### src/rtl/fetch_pkg.sv
// Shared types and constants for the instruction fetch stage.
package fetch_pkg;

    typedef enum logic [1:0] {
        IDLE  = 2'd0,
        FETCH = 2'd1,
        EXEC  = 2'd2
    } fetch_state_t;

    localparam logic [31:0] NOP_INSTR        = 32'h0000_0000;
    localparam logic [31:0] DEFAULT_RESET_PC = 32'h0000_0000;

endpackage

### src/rtl/pc_next_logic.sv
// Combinational next-PC computation: sequential, PC-relative branch, or region jump.
module pc_next_logic (
    input  logic [31:0] pc,
    input  logic [31:0] instr,
    input  logic        dobranch,
    input  logic        dojump,
    output logic [31:0] pcplus4,
    output logic [31:0] pc_next
);

    logic [31:0] branch_offset;
    logic        unused_opcode;

    assign pcplus4       = pc + 32'd4;
    assign branch_offset = {{14{instr[15]}}, instr[15:0], 2'b00};
    // Opcode bits are decoded elsewhere; only the immediate fields matter here.
    assign unused_opcode = ^instr[31:26];

    always_comb begin
        pc_next = pcplus4;
        if (dojump) begin
            pc_next = {pcplus4[31:28], instr[25:0], 2'b00};
        end else if (dobranch) begin
            pc_next = pcplus4 + branch_offset;
        end
    end

endmodule

### src/rtl/fetch_unit.sv
// Fetch stage: owns the PC, handshakes with instruction memory, holds the commit cycle.
module fetch_unit
    import fetch_pkg::*;
#(
    parameter logic [31:0] RESET_PC = DEFAULT_RESET_PC
) (
    input  logic        clk,
    input  logic        reset,
    output logic        imem_req,
    output logic [31:0] imem_addr,
    input  logic        imem_ack,
    input  logic [31:0] imem_rdata,
    output logic [31:0] instr,
    output logic        instr_valid,
    output logic [31:0] pc,
    output logic [31:0] pcplus4,
    input  logic        dobranch,
    input  logic        dojump,
    input  logic        hold
);

    fetch_state_t state_q, state_d;
    logic [31:0]  pc_q, pc_d;
    logic [31:0]  instr_q, instr_d;
    logic [31:0]  pc_next;

    pc_next_logic u_pc_next (
        .pc       (pc_q),
        .instr    (instr_q),
        .dobranch (dobranch),
        .dojump   (dojump),
        .pcplus4  (pcplus4),
        .pc_next  (pc_next)
    );

    always_ff @(posedge clk or posedge reset) begin
        if (reset) begin
            state_q <= IDLE;
            pc_q    <= RESET_PC;
            instr_q <= NOP_INSTR;
        end else begin
            state_q <= state_d;
            pc_q    <= pc_d;
            instr_q <= instr_d;
        end
    end

    // Branch/jump inputs only reach pc_d in EXEC, so X elsewhere cannot leak into the PC.
    always_comb begin
        state_d = state_q;
        pc_d    = pc_q;
        instr_d = instr_q;
        case (state_q)
            IDLE: begin
                state_d = FETCH;
            end
            FETCH: begin
                if (imem_ack) begin
                    instr_d = imem_rdata;
                    state_d = EXEC;
                end
            end
            EXEC: begin
                if (!hold) begin
                    pc_d    = pc_next;
                    state_d = FETCH;
                end
            end
            default: begin
                state_d = IDLE;
            end
        endcase
    end

    assign imem_req    = (state_q == FETCH);
    assign instr_valid = (state_q == EXEC);
    assign imem_addr   = pc_q;
    assign pc          = pc_q;
    assign instr       = instr_q;

endmodule

### config.mk
export PLATFORM = asap7
export DESIGN_NAME = fetch_unit
export DESIGN_NICKNAME = d
export VERILOG_FILES = /design/src/rtl/fetch_pkg.sv /design/src/rtl/pc_next_logic.sv /design/src/rtl/fetch_unit.sv
export SDC_FILE = /design/constraint.sdc
export NUM_CORES = 1
export LEC_CHECK = 0
export ABC_AREA = 1
export BUFFER_PORTS_ARGS = -buffer_cell BUFx2_ASAP7_75t_R
export CAP_MARGIN = 20
export CORE_MARGIN = 0.5
export CORE_UTILIZATION = 58
export CORNER = WC
export CTS_CLUSTER_DIAMETER = 25
export DETAILED_ROUTE_END_ITERATION = 10
export GPL_TIMING_DRIVEN = 0
export PLACE_DENSITY = 0.84
export SLEW_MARGIN = 20
export SYNTH_ARGS = -nofsm -noshare
export SYNTH_HDL_FRONTEND = slang
export SYNTH_SLANG_ARGS = --single-unit
### constraint.sdc
# times in ps, capacitances in fF
create_clock -name clk -period 950 [get_ports clk]
set_input_delay 95 -clock clk [delete_from_list [all_inputs] [get_ports clk]]
set_output_delay 95 -clock clk [all_outputs]
set_load 2 [all_outputs]
* Yosys cells after proc, flatten, opt, wreduce, memory -nomap -nowiden
Cells that the tools add are included.
Operators by class: add/subtract/negate cells 2, equal/unequal tests 4, multiplexer cells 5, bitwise logic cells 1, reduce and logical (&&, ||, !) cells 4
Operators by type and width (count):
- $mux W32 | 2
- $add A32 B3 Y32 const B | 1
- $add A32 B32 Y32 | 1
- $pmux W2 S3 | 1
- $reduce_and A2 Y1 | 3
- $mux W2 | 2
- $eq A2 B1 Y1 const B | 1
- $eq A2 B2 Y1 const B | 1
- $logic_not A2 Y1 | 1
- $ne A2 B1 Y1 const B | 1
- $ne A2 B2 Y1 const B | 1
- $not A1 Y1 | 1
Storage, ports and cells: flip-flop bits (word level) 66, input bits 38, output and inout port bits 130, word-level logic and storage cells 19

* Logic depth before layout (Yosys ltp)
Gate-level depths: netlist (run 1).
word-level depth 4, depth in mapped cells 19, gate-level depth less buffers 18

* Cells and area by module
From an unflattened synthesis (run 1), not the netlist that was laid out.
Unflattened totals: cells, all modules 1097, area, all modules 128.027 µm²
By module, submodules not included:
- pc_next_logic | instances 1, cells each 704, area an instance 66.601 µm², seq. area each 0.000 µm²
- fetch_unit | instances 1, cells each 393, area an instance 61.426 µm², seq. area each 25.019 µm²

* Worst setup path before layout (run 1)
No wires, ideal clock.
kind register to register, start point reg pc_q[2] (netlist: imem_addr[2]), end point reg pc_q[22] (netlist: imem_addr[22]), setup time 38.5 ps, data arrival time 689.0 ps, required time 911.5 ps, path slack 222.6 ps, stages on the path, launching flop included 18, buffers on the path 0, clock period less this slack 727.4 ps, path through DFFASRHQNx1 -> NOR2x2 -> NAND2x2 -> NOR2x2 -> NAND2x2 -> NOR2x2 -> INVx1 -> AOI21x1 -> NOR2x2 -> NAND2x2 -> INVx2 -> NAND2x1 -> OAI21x1 -> INVx1 -> NAND2x1 -> AOI21x1 -> AO21x1 -> OAI21x1
Between the ends: word-level cells in the longest chain between the ends 4
Ends and longest elaborated chain:
- start: declaration | line fetch_unit.sv:23 | logic [31:0] pc_q, pc_d;
- start signal: assignment | line fetch_unit.sv:43 | pc_q <= pc_d;
- $add A32 B3 Y32 * | line pc_next_logic.sv:14 | assign pcplus4 = pc + 32'd4;
- $add A32 B32 Y32 | line pc_next_logic.sv:24 | pc_next = pcplus4 + branch_offset;
- $mux W32 * | line pc_next_logic.sv:23 | end else if (dobranch) begin
- $mux W32 * | line pc_next_logic.sv:21 | if (dojump) begin
Mark *: on every way between the ends. The rest lies on a longest branch, timed or not. A chain may end at the register's enable or synchronous reset.

* Final worst setup path (run 1)
start point reg pc_q[2] (netlist: imem_addr[2]), end point out pcplus4[31]
Between the ends: word-level cells in the longest chain between the ends 1
Ends and longest elaborated chain:
- $add A32 B3 Y32 | line pc_next_logic.sv:14
- end: declaration | line fetch_unit.sv:16 | output logic [31:0] pcplus4,
No other way between the ends.

==> impl_metrics.tcl, run 1 <==
set metrics [dict create \
    outcome "finished, final reports clean" \
    cts_setup_buffers 0 \
    regArea_um2 24.3 \
    cts.clk_slew.worst_paths_ps 36 \
    core.rowCount 50 \
    worstSetupPathType "register to output pin" \
    routedWlPerCell_um 2.02 \
    r2r_start "imem_addr[2]$_DFFE_PP0P_" \
    synth_warnings 1 \
    initial_core_util_pct 59.2 \
    layout_common_cells "222 x BUFx2, 158 x INVx1, 132 x NOR2x1" \
    rsz0062_at_grt "no" \
    skew_ps 6.63 \
    design.die.area_um2 216 \
    area_delta_synth_final_pct 18.4 \
    setup_viol 0 \
    fin_crit_sh_pct 86.8 \
    critPathMaxFanout 8 \
    port_buffers 160 \
    ctsRootBufferMaster "BUFx4" \
    drv_cap 0 \
    powerDensity_mw_per_mm2 6540 \
    drtIter0Drc 127 \
    num_antenna_cells 0 \
    cp.arrival_ps 729 \
    ys_seq_area_share_pct 22.3 \
    clock_tree.buffer_depth 2 \
    hold_buffers 0 \
    drive_gt1_share_pct 29.4 \
    cp_slowest_cell "DFFASRHQNx1" \
    cts_htree_levels 3 \
    ys_ff_latch 64 \
    final_common_cell "BUFx2" \
    synthDistinctLibCells 37 \
    wirelength_um 2650 \
    grt_usage_pct 15.2 \
    clock_latency_ps 96 \
    final_antenna_net_count 0 \
    io_pins 168 \
    cts_tree "done" \
    fill_cells 1030 \
    cts_resized 0 \
    core_um2 184 \
    rr_worst_depth 15 \
    via_per_inst 6.96 \
    critPathBufInv 2 \
    overflow 0 \
    relSlewSlack_pct 50.3 \
    ff2ff_setup_slack_ps 126 \
    syn-mean-instance-area_um2 0.113 \
    worst_pin_slew_ps 159 \
    final_nets 1246 \
    multi_input_area_um2 71.5 \
    cp_top_family "simple AND/OR/NAND/NOR gates" \
    cp_cell_sequence "NOR2x2 > NAND2x2 > NOR3x1 > NAND3x2 > NOR2x1 > NAND2x1 > XOR2x2 > INVx1 > BUFx2" \
    synth_ff_type "DFFASRHQNx1" \
    hp-class "primary input to async pin" \
    grt_max_degree 27 \
    dp_hpwl_um 2200 \
    report.final.slew_viol_count 0 \
    clock.fmax_mhz 1210 \
    finalSetupTns_ps 0 \
    syn-instance-count 965 \
    cts.sinks 64 \
    post_dp_cell_area_um2 127 \
    critPathMaxStageDelay_ps 128 \
    start_kind "register" \
    grt_pass1_wl_um 4070 \
    cts_buffers 9 \
    fp.dieH_um 14.7 \
    gp_congestion 0.639 \
    drcViolationCount 0 \
    vias 9124 \
    hold_violations 0 \
    cellLeakagePower_nw 1230 \
    final_area_um2 129 \
    synthArstFlopShare_pct 100 \
    end_kind "output pin" \
    first_global_vias 8048 \
    syn_area_um2 109 \
    worstReg2RegEnd "imem_addr[23]$_DFFE_PP0P_" \
    post-route-min-period_ps 824 \
    first_pass_iters 4 \
    worstPathRequired_ps 855 \
    ir_drop_uv 1670 \
    dieWidth_um 14.7 \
]
cell type report:
cell class                      instances  area share, %
Tap cell                              100           2.27
Buffer                                 69           4.10
Clock inverter                          5          0.362
Inverter                              171           5.98
Tie cell                               70           2.38
Clock buffer                           11           1.01
Timing Repair Buffer                  162           9.56
Sequential cell                        64           18.8
Multi-Input combinational cell        659           55.5
worst reg2reg max path, delay by kind of cell, from the launching register on:
family           cells  stage delay (ps)
flip-flops           1              128
AO/OA/AOI/OAI        4              137
AND/OR/NAND/NOR     11              526
layer usage:
layer	vias up	global-route usage, %	wire length, µm
M1	3448	-	-
M2	4823	37.3	929
M3	737	29.0	1220
M4	116	4.41	394
M5	0	3.76	96
M6	0	0	0
M7	-	0	0
registers in the layout, indices dropped and copies added, names as in the netlist:
register   flops
state_q        2
instr         32
imem_addr     30
synth_stat cells, drive strengths merged, types with 10 or more instances:
master       n  share of area (%)
AND2        17                1.4
AND3        13                1.0
AO21        78                6.3
AO221       10                1.3
AOI21       87                9.3
BUF         69                4.9
DFFASRHQN   64                 22
INV        171                7.0
NAND2      119                 10
NAND3       29                4.5
NOR2       144                 12
OA21        17                1.6
OAI21       89                9.5
XOR2        25                3.7
power by group:
part / internal (mW) / switching, mW / total (mW)
Clock: 0.0218 / 0.0259 / 0.0478
Combinational: 0.256 / 0.395 / 0.653
Sequential: 0.107 / 0.0353 / 0.142
logic make-up (layout without fill, tap and decap cells):
family / count (synthesis) / after routing / share of synthesized area (%)
and+or+nand+nor: 332 / 332 / 31.0
AOI/OAI and AO/OA: 298 / 298 / 30.3
buffers and inverters: 240 / 418 / 11.9
DFF: 64 / 64 / 22.3
xor gates and xnor gates: 26 / 26 / 3.83
adders and majority gates: 3 / 3 / 0.496
other: 2 / 70 / 0.0805
stage by stage:
step                total power, mW  worst slack [ps]  std cells  hold slack [ps]  utilization, %
floorplan                     0.666               223       1033             86.6               -
global placement              0.784               146       1293             93.2            68.7
detailed placement            0.791               139       1295             93.2            69.1
CTS                           0.839               132       1311             9.14            70.1
global route                  0.877               103       1311             5.21            70.1
finish                        0.843               126       1311             9.40            70.1
worst max path at each step:
stage	cells past startpoint	startpoint	end	slack [ps]
after floorplan	17	imem_addr[2]$_DFFE_PP0P_	imem_addr[22]$_DFFE_PP0P_	223
after global placement	15	imem_addr[2]$_DFFE_PP0P_	imem_addr[23]$_DFFE_PP0P_	146
after detailed placement	15	imem_addr[2]$_DFFE_PP0P_	imem_addr[23]$_DFFE_PP0P_	139
after CTS	9	imem_addr[2]$_DFFE_PP0P_	pcplus4[31]	132
after global routing	9	imem_addr[2]$_DFFE_PP0P_	pcplus4[31]	103
final	9	imem_addr[2]$_DFFE_PP0P_	pcplus4[31]	126
No activity file was read; power rests on OpenSTA's default activity.
==> run 2, diff against run 1 <==
--- a/config.mk
+++ b/config.mk
@@ -7,9 +7,8 @@
 export LEC_CHECK = 0
 export ABC_AREA = 1
 export BUFFER_PORTS_ARGS = -buffer_cell BUFx2_ASAP7_75t_R
-export CAP_MARGIN = 20
 export CORE_MARGIN = 0.5
-export CORE_UTILIZATION = 58
+export CORE_UTILIZATION = 59
 export CORNER = WC
 export CTS_CLUSTER_DIAMETER = 25
 export DETAILED_ROUTE_END_ITERATION = 10
@@ -18,4 +17,6 @@
 export SLEW_MARGIN = 20
 export SYNTH_ARGS = -nofsm -noshare
 export SYNTH_HDL_FRONTEND = slang
+export SYNTH_HIERARCHICAL = 1
+export SYNTH_MINIMUM_KEEP_SIZE = 0
 export SYNTH_SLANG_ARGS = --single-unit
==> run 2 against run 1 <==
Against the previous run:
- cell count is 11% higher
- worst hold slack better by 21 ps
- synthesized cell count is 14% higher
- critical path depth is 9 higher
- design area is 15% higher
- sequential share of layout area is 2.0 points lower
- combinational power hardly changed
- highest routed layer unchanged
==> impl_metrics.tcl, run 2 <==
set metrics [dict create \
    fill_cells 1178 \
    ctsRootBufferMaster "BUFx4" \
    worstPathRequired_ps 1015 \
    num_antenna_cells 0 \
    finalSetupTns_ps 0 \
    cts_htree_levels 3 \
    fin_hold_ws_ps 30.6 \
    cts_resized 0 \
    area_delta_synth_final_pct 16.0 \
    synthTopCellsByCount "193 x INVx1, 141 x NAND2x1, 132 x OAI21x1" \
    grt_pass1_wl_um 4460 \
    overflow 0 \
    cts_setup_buffers 0 \
    layout_common_cells "215 x BUFx2, 192 x INVx1, 141 x NAND2x1" \
    syn_area_um2 128 \
    worst_pin_slew_ps 163 \
    synthDistinctLibCells 41 \
    start_kind "register" \
    cts.clk_slew.worst_paths_ps 37 \
    clock_tree.buffer_depth 2 \
    fin_util_pct 69.4 \
    drv_cap 0 \
    worstSetupStartpoint "imem_addr[2]$_DFFE_PP0P_" \
    pre_cts_slack_ps 123 \
    syn-instance-count 1097 \
    drive_gt1_share_pct 31.7 \
    cts.sinks 66 \
    cp.arrival_ps 908 \
    drcViolationCount 0 \
    initial_core_util_pct 59.8 \
    min_from "imem_rdata[28]" \
    cts_tree "done" \
    synthAdderAreaFrac_pct 0.421 \
    dp_hpwl_um 2390 \
    dp.cells 1437 \
    ys_seq_area_share_pct 19.5 \
    rsz0062_at_grt "no" \
    total_power_mw 0.814 \
    synth-simple-area-share_pct 41.7 \
    syn-mean-instance-area_um2 0.117 \
    cellLeakagePower_nw 1460 \
    post_dp_cell_area_um2 147 \
    fin_crit_sh_pct 88.7 \
    synth_warnings 33 \
    grt_usage_pct 14.2 \
    routedWlPerCell_um 1.95 \
    cts_buffers 9 \
    ir_drop_uv 1950 \
    clock_latency_ps 94 \
    first_global_vias 9064 \
    end_kind "register" \
    critPathMaxFanout 9 \
    outcome "finished, final reports clean" \
    gp_congestion 0.618 \
    final_common_cell "BUFx2" \
    synth_compound_area_share_pct 22.5 \
    io_pins 168 \
    final_area_um2 149 \
    final_antenna_net_count 0 \
    vias 10018 \
    final_nets 1381 \
    synth_ff_type "DFFASRHQNx1" \
    fin_ws_ps 107 \
    ff2ff_setup_slack_ps 107 \
    synthXorXnorAreaFrac_pct 3.14 \
    grt_max_degree 33 \
    post-route-min-period_ps 843 \
    hp-class "primary input to register" \
    synth_comb_area_leader "simple AND/OR/NAND/NOR gates" \
    rr_worst_depth 18 \
    design.die.area_um2 247 \
    via_per_inst 6.89 \
    yosysMostFrequentCell "INVx1" \
    synthArstFlopShare_pct 100 \
    yosys.area.top_type "DFFASRHQNx1" \
    synth_area_leaders "DFFASRHQNx1 20%, OAI21x1 12%, NAND3x1 11%, NAND2x1 9.6%, NAND2x2 7.2%" \
    first_pass_iters 4 \
    powerDensity_mw_per_mm2 5480 \
    report.final.slew_viol_count 0 \
    worstHoldPathCells 3 \
    r2r_start "imem_addr[2]$_DFFE_PP0P_" \
    hold_violations 0 \
    synth.top_cell.area_share_pct 19.5 \
    ys_ff_latch 66 \
    fp.dieH_um 15.7 \
    wirelength_um 2830 \
    port_buffers 165 \
    dieWidth_um 15.7 \
    skew_ps 7.71 \
    core_um2 214 \
    worstSetupPathType "register to register" \
    setup_viol 0 \
    relSlewSlack_pct 49.0 \
    stdcell_count 1453 \
    core.rowCount 54 \
    drtIter0Drc 176 \
    clock.fmax_mhz 1190 \
]
==> run 2: changes by cell type after synthesis, sizes merged, moves of 29 or more <==
cell and delta:
AOI21 -33, NAND2 +85, INV +29, NOR2 -44, OAI21 +43, AO21 -49, NAND3 +61
==> run 2: layout make-up <==
type	count	area [µm²]	area share [%]
plain buffers	74	7.17	4.83
clock buffers	12	1.50	1.01
tie cells	66	2.89	1.94
inverters	200	8.97	6.04
repair buffers	168	12.7	8.58
multi-input cells	756	86.9	58.5
clock inverters	3	0.248	0.167
well taps	108	3.15	2.12
flip-flops and latches	66	25.0	16.8
==> run 2: worst paths after layout <==
path	endpoint
max	imem_addr[24]$_DFFE_PP0P_
min in group asynchronous	instr[31]$_DFFE_PP0P_
max reg2reg	imem_addr[24]$_DFFE_PP0P_
min	instr[28]$_DFFE_PP0P_
min reg2reg	instr[31]$_DFFE_PP0P_
max in group asynchronous	imem_addr[22]$_DFFE_PP0P_
==> run 2: kinds of logic after synthesis <==
| group | Yosys count |
|---|---|
| other cells | 1 |
| flops | 66 |
| simple gates | 475 |
| fa+ha+maj | 3 |
| buf+inv | 274 |
| xor+xnor | 25 |
| compound gates | 253 |
==> run 2: what timing repair did <==
action / 4_1_cts / 5_1_grt
hold endpoints to repair: 0 / 6
hold buffers: 0 / 1
setup endpoints to repair: 0 / 0
==> run 2: power breakdown <==
part,internal [mW],switching [mW]
combinational,0.246,0.408
clock,0.0241,0.0242
sequential,0.101,0.00923
total,0.372,0.441
==> run 2: critical path, stage by stage (launching register included) <==
cell	delay, ps
DFFASRHQNx1	86
INVx1	51
NAND2x2	60
NOR2x2	64
NAND2x2	60
NOR2x1	56
NAND2x1	57
NAND3x1	30
NAND2x1	37
NOR2x1	42
NAND2x1	43
NOR2x2	34
NAND2x2	26
NAND2x1	30
AOI21x1	29
OAI21x1	20
OAI21x1	34
NAND3x1	29
NAND2x2	19
==> run 2: layer usage <==
metal	wire length [µm]	vias up	part of all wire, %	GRT usage [%]
M2	1080	5393	38	34.8
M6	0	0	0	0
M7	0	-	0	0
M1	-	3850	-	-
M3	1380	678	49	28.7
M5	70	0	2.5	2.72
M4	304	97	11	2.97
==> run 3, diff against run 2 <==
--- a/config.mk
+++ b/config.mk
@@ -8,12 +8,13 @@
 export ABC_AREA = 1
 export BUFFER_PORTS_ARGS = -buffer_cell BUFx2_ASAP7_75t_R
 export CORE_MARGIN = 0.5
-export CORE_UTILIZATION = 59
+export CORE_UTILIZATION = 53
 export CORNER = WC
 export CTS_CLUSTER_DIAMETER = 25
+export CTS_CLUSTER_SIZE = 30
 export DETAILED_ROUTE_END_ITERATION = 10
 export GPL_TIMING_DRIVEN = 0
-export PLACE_DENSITY = 0.84
+export PLACE_DENSITY = 0.8
 export SLEW_MARGIN = 20
 export SYNTH_ARGS = -nofsm -noshare
 export SYNTH_HDL_FRONTEND = slang
==> constraint.sdc (replaced) <==
# times in ps, capacitances in fF
create_clock -name clk -period 720 [get_ports clk]
set_input_delay 72 -clock clk [delete_from_list [all_inputs] [get_ports clk]]
set_output_delay 72 -clock clk [all_outputs]
set_load 2 [all_outputs]
==> run 3 against run 2 <==
Against the previous run:
- power increased by 41%
- non-clock buffer count rose by 86
- clock power rose by 20%
- the run now ends with negative setup slack unresolved
- core utilization decreased by 3.1 points
- global-route usage shrank 0.97 points
- cell count grew 6.4%
- critical path depth stayed put
- critical path type unchanged
==> impl_metrics.tcl, run 3 (synthesis gave the netlist of run 2 again) <==
set metrics [dict create \
    outcome "finished, violations left" \
    violations "negative setup slack" \
    drcViolationCount 0 \
    setup_viol 15 \
    end_kind "register" \
    use_m2_pct 32.4 \
    final_nets 1467 \
    fin_crit_sh_pct 104 \
    stdcell_count 1546 \
    relSlewSlack_pct 56.9 \
    area_delta_synth_final_pct 23.6 \
    worstSetupPathType "register to register" \
    clock_latency_ps 94 \
    cts.clk_slew.worst_paths_ps 37 \
    hold_violations 0 \
    cp.arrival_ps 814 \
    via_per_inst 6.77 \
    drtIter0Drc 224 \
    grt_usage_pct 13.2 \
    vias 10461 \
    cts_htree_levels 3 \
    drv_cap 0 \
    report.final.slew_viol_count 0 \
    num_antenna_cells 0 \
    cts_tree "done" \
    final_common_cell "BUFx2" \
    dp.cells 1443 \
    grt.busiest_layer "M2" \
    overflow 0 \
    core.rowCount 57 \
    first_pass_iters 4 \
    ir_drop_uv 2560 \
    post-route-min-period_ps 750 \
    drive_gt1_share_pct 40.4 \
    start_kind "register" \
    fin_ws_ps -30.3 \
    worst_pin_slew_ps 138 \
    finalSetupTns_ps -296 \
    use_m3_pct 26.7 \
    ctsRootBufferMaster "BUFx4" \
    core_um2 239 \
    routedWlPerCell_um 1.93 \
    grt_pass1_wl_um 4700 \
    worstPathRequired_ps 783 \
    final_antenna_net_count 0 \
    fp.dieH_um 16.5 \
    dp_hpwl_um 2410 \
    critPathMaxFanout 8 \
    layout_common_cells "280 x BUFx2, 163 x INVx1, 132 x OAI21x1" \
    cellLeakagePower_nw 1650 \
    port_buffers 165 \
    cts.sinks 66 \
    use_m4_pct 2.66 \
    rsz0062_at_grt "yes" \
    wirelength_um 2990 \
    powerDensity_mw_per_mm2 7260 \
    design.die.area_um2 274 \
    gp_congestion 0.610 \
    hp-class "primary input to register" \
    first_global_vias 9502 \
    clock.fmax_mhz 1330 \
    clock_tree.buffer_depth 2 \
    grt_max_degree 33 \
    io_pins 168 \
    cts_buffers 9 \
    dieWidth_um 16.5 \
    skew_ps 7.27 \
    initial_core_util_pct 53.7 \
    total_power_mw 1.15 \
]
-- run 3: cell types whose count changed in the layout (fill, tap and decap cells not counted), moves of 17 or more --
cell,before,now
INVx2,4,29
NAND2x2,63,83
BUFx3,10,27
BUFx2,215,280
NAND2x1,141,121
INVx1,192,163
-- run 3: metrics by stage --
step                      hold slack, ps  cell area (µm²)  setup slack [ps]  utilization, %
after floorplan                     81.4              131             0.206               -
after global placement              97.4              147             -62.3            61.5
after detailed placement            86.7              147             -71.9            61.8
after CTS                           1.88              155             -25.2            64.8
after global routing               0.737              158             -54.3            66.3
final                               7.01              158             -30.3            66.3
-- run 3: worst max-delay path, stage by stage, from the launching register on --
cell,delay [ps]
DFFASRHQNx1,104
INVx3,31
NAND2x2,29
NOR2x2,52
NAND2x2,47
XOR2x2,77
NOR2x2,27
INVx3,21
NAND2x2,18
OR2x2,40
OR2x2,38
OAI21x1,31
BUFx3,37
AOI21x1,26
OR2x2,42
AND3x1,25
NOR2x1,23
NAND3x1,20
NAND2x1,25
-- run 3: cell type report --
type | count | area (µm²)
Sequential cell | 66 | 25.0
Inverter | 200 | 9.45
Tap cell | 114 | 3.32
Buffer | 74 | 7.17
Clock buffer | 10 | 1.09
Clock inverter | 6 | 0.496
Tie cell | 66 | 2.89
Fill cell | 1263 | 80.3
Timing Repair Buffer | 254 | 19.6
Multi-Input combinational cell | 756 | 89.2
-- run 3: metal layers --
| metal | part of all wire (%) | wire (µm) | vias to the layer above |
|---|---|---|---|
| M5 | 2.3 | 69 | 0 |
| M4 | 9.9 | 295 | 109 |
| M3 | 50 | 1490 | 701 |
| M7 | 0 | 0 | - |
| M6 | 0 | 0 | 0 |
| M1 | - | - | 4020 |
| M2 | 38 | 1130 | 5631 |
-- run 3: power breakdown --
group	internal [mW]	switching (mW)
logic	0.370	0.570
clock network	0.0244	0.0338
registers	0.133	0.0149
-- run 3: path summary, 6_finish.rpt --
kind	startpoint	cells past startpoint	endpoint	slack, ps
min reg2reg	instr[30]$_DFFE_PP0P_	3	instr[30]$_DFFE_PP0P_	97
min in group asynchronous	reset	4	instr[31]$_DFFE_PP0P_	34
min	imem_rdata[20]	3	instr[20]$_DFFE_PP0P_	7
max reg2reg	imem_addr[2]$_DFFE_PP0P_	18	imem_addr[18]$_DFFE_PP0P_	-30
max	imem_addr[2]$_DFFE_PP0P_	18	imem_addr[18]$_DFFE_PP0P_	-30
max in group asynchronous	reset	5	imem_addr[22]$_DFFE_PP0P_	597
-- run 3: repair_timing --
item,CTS,global route
endpoints found under the hold margin,7,9
endpoints found under the setup margin,17,18
pin swaps,90,47
setup buffers,50,28
hold buffers,1,8
resized for setup,41,21
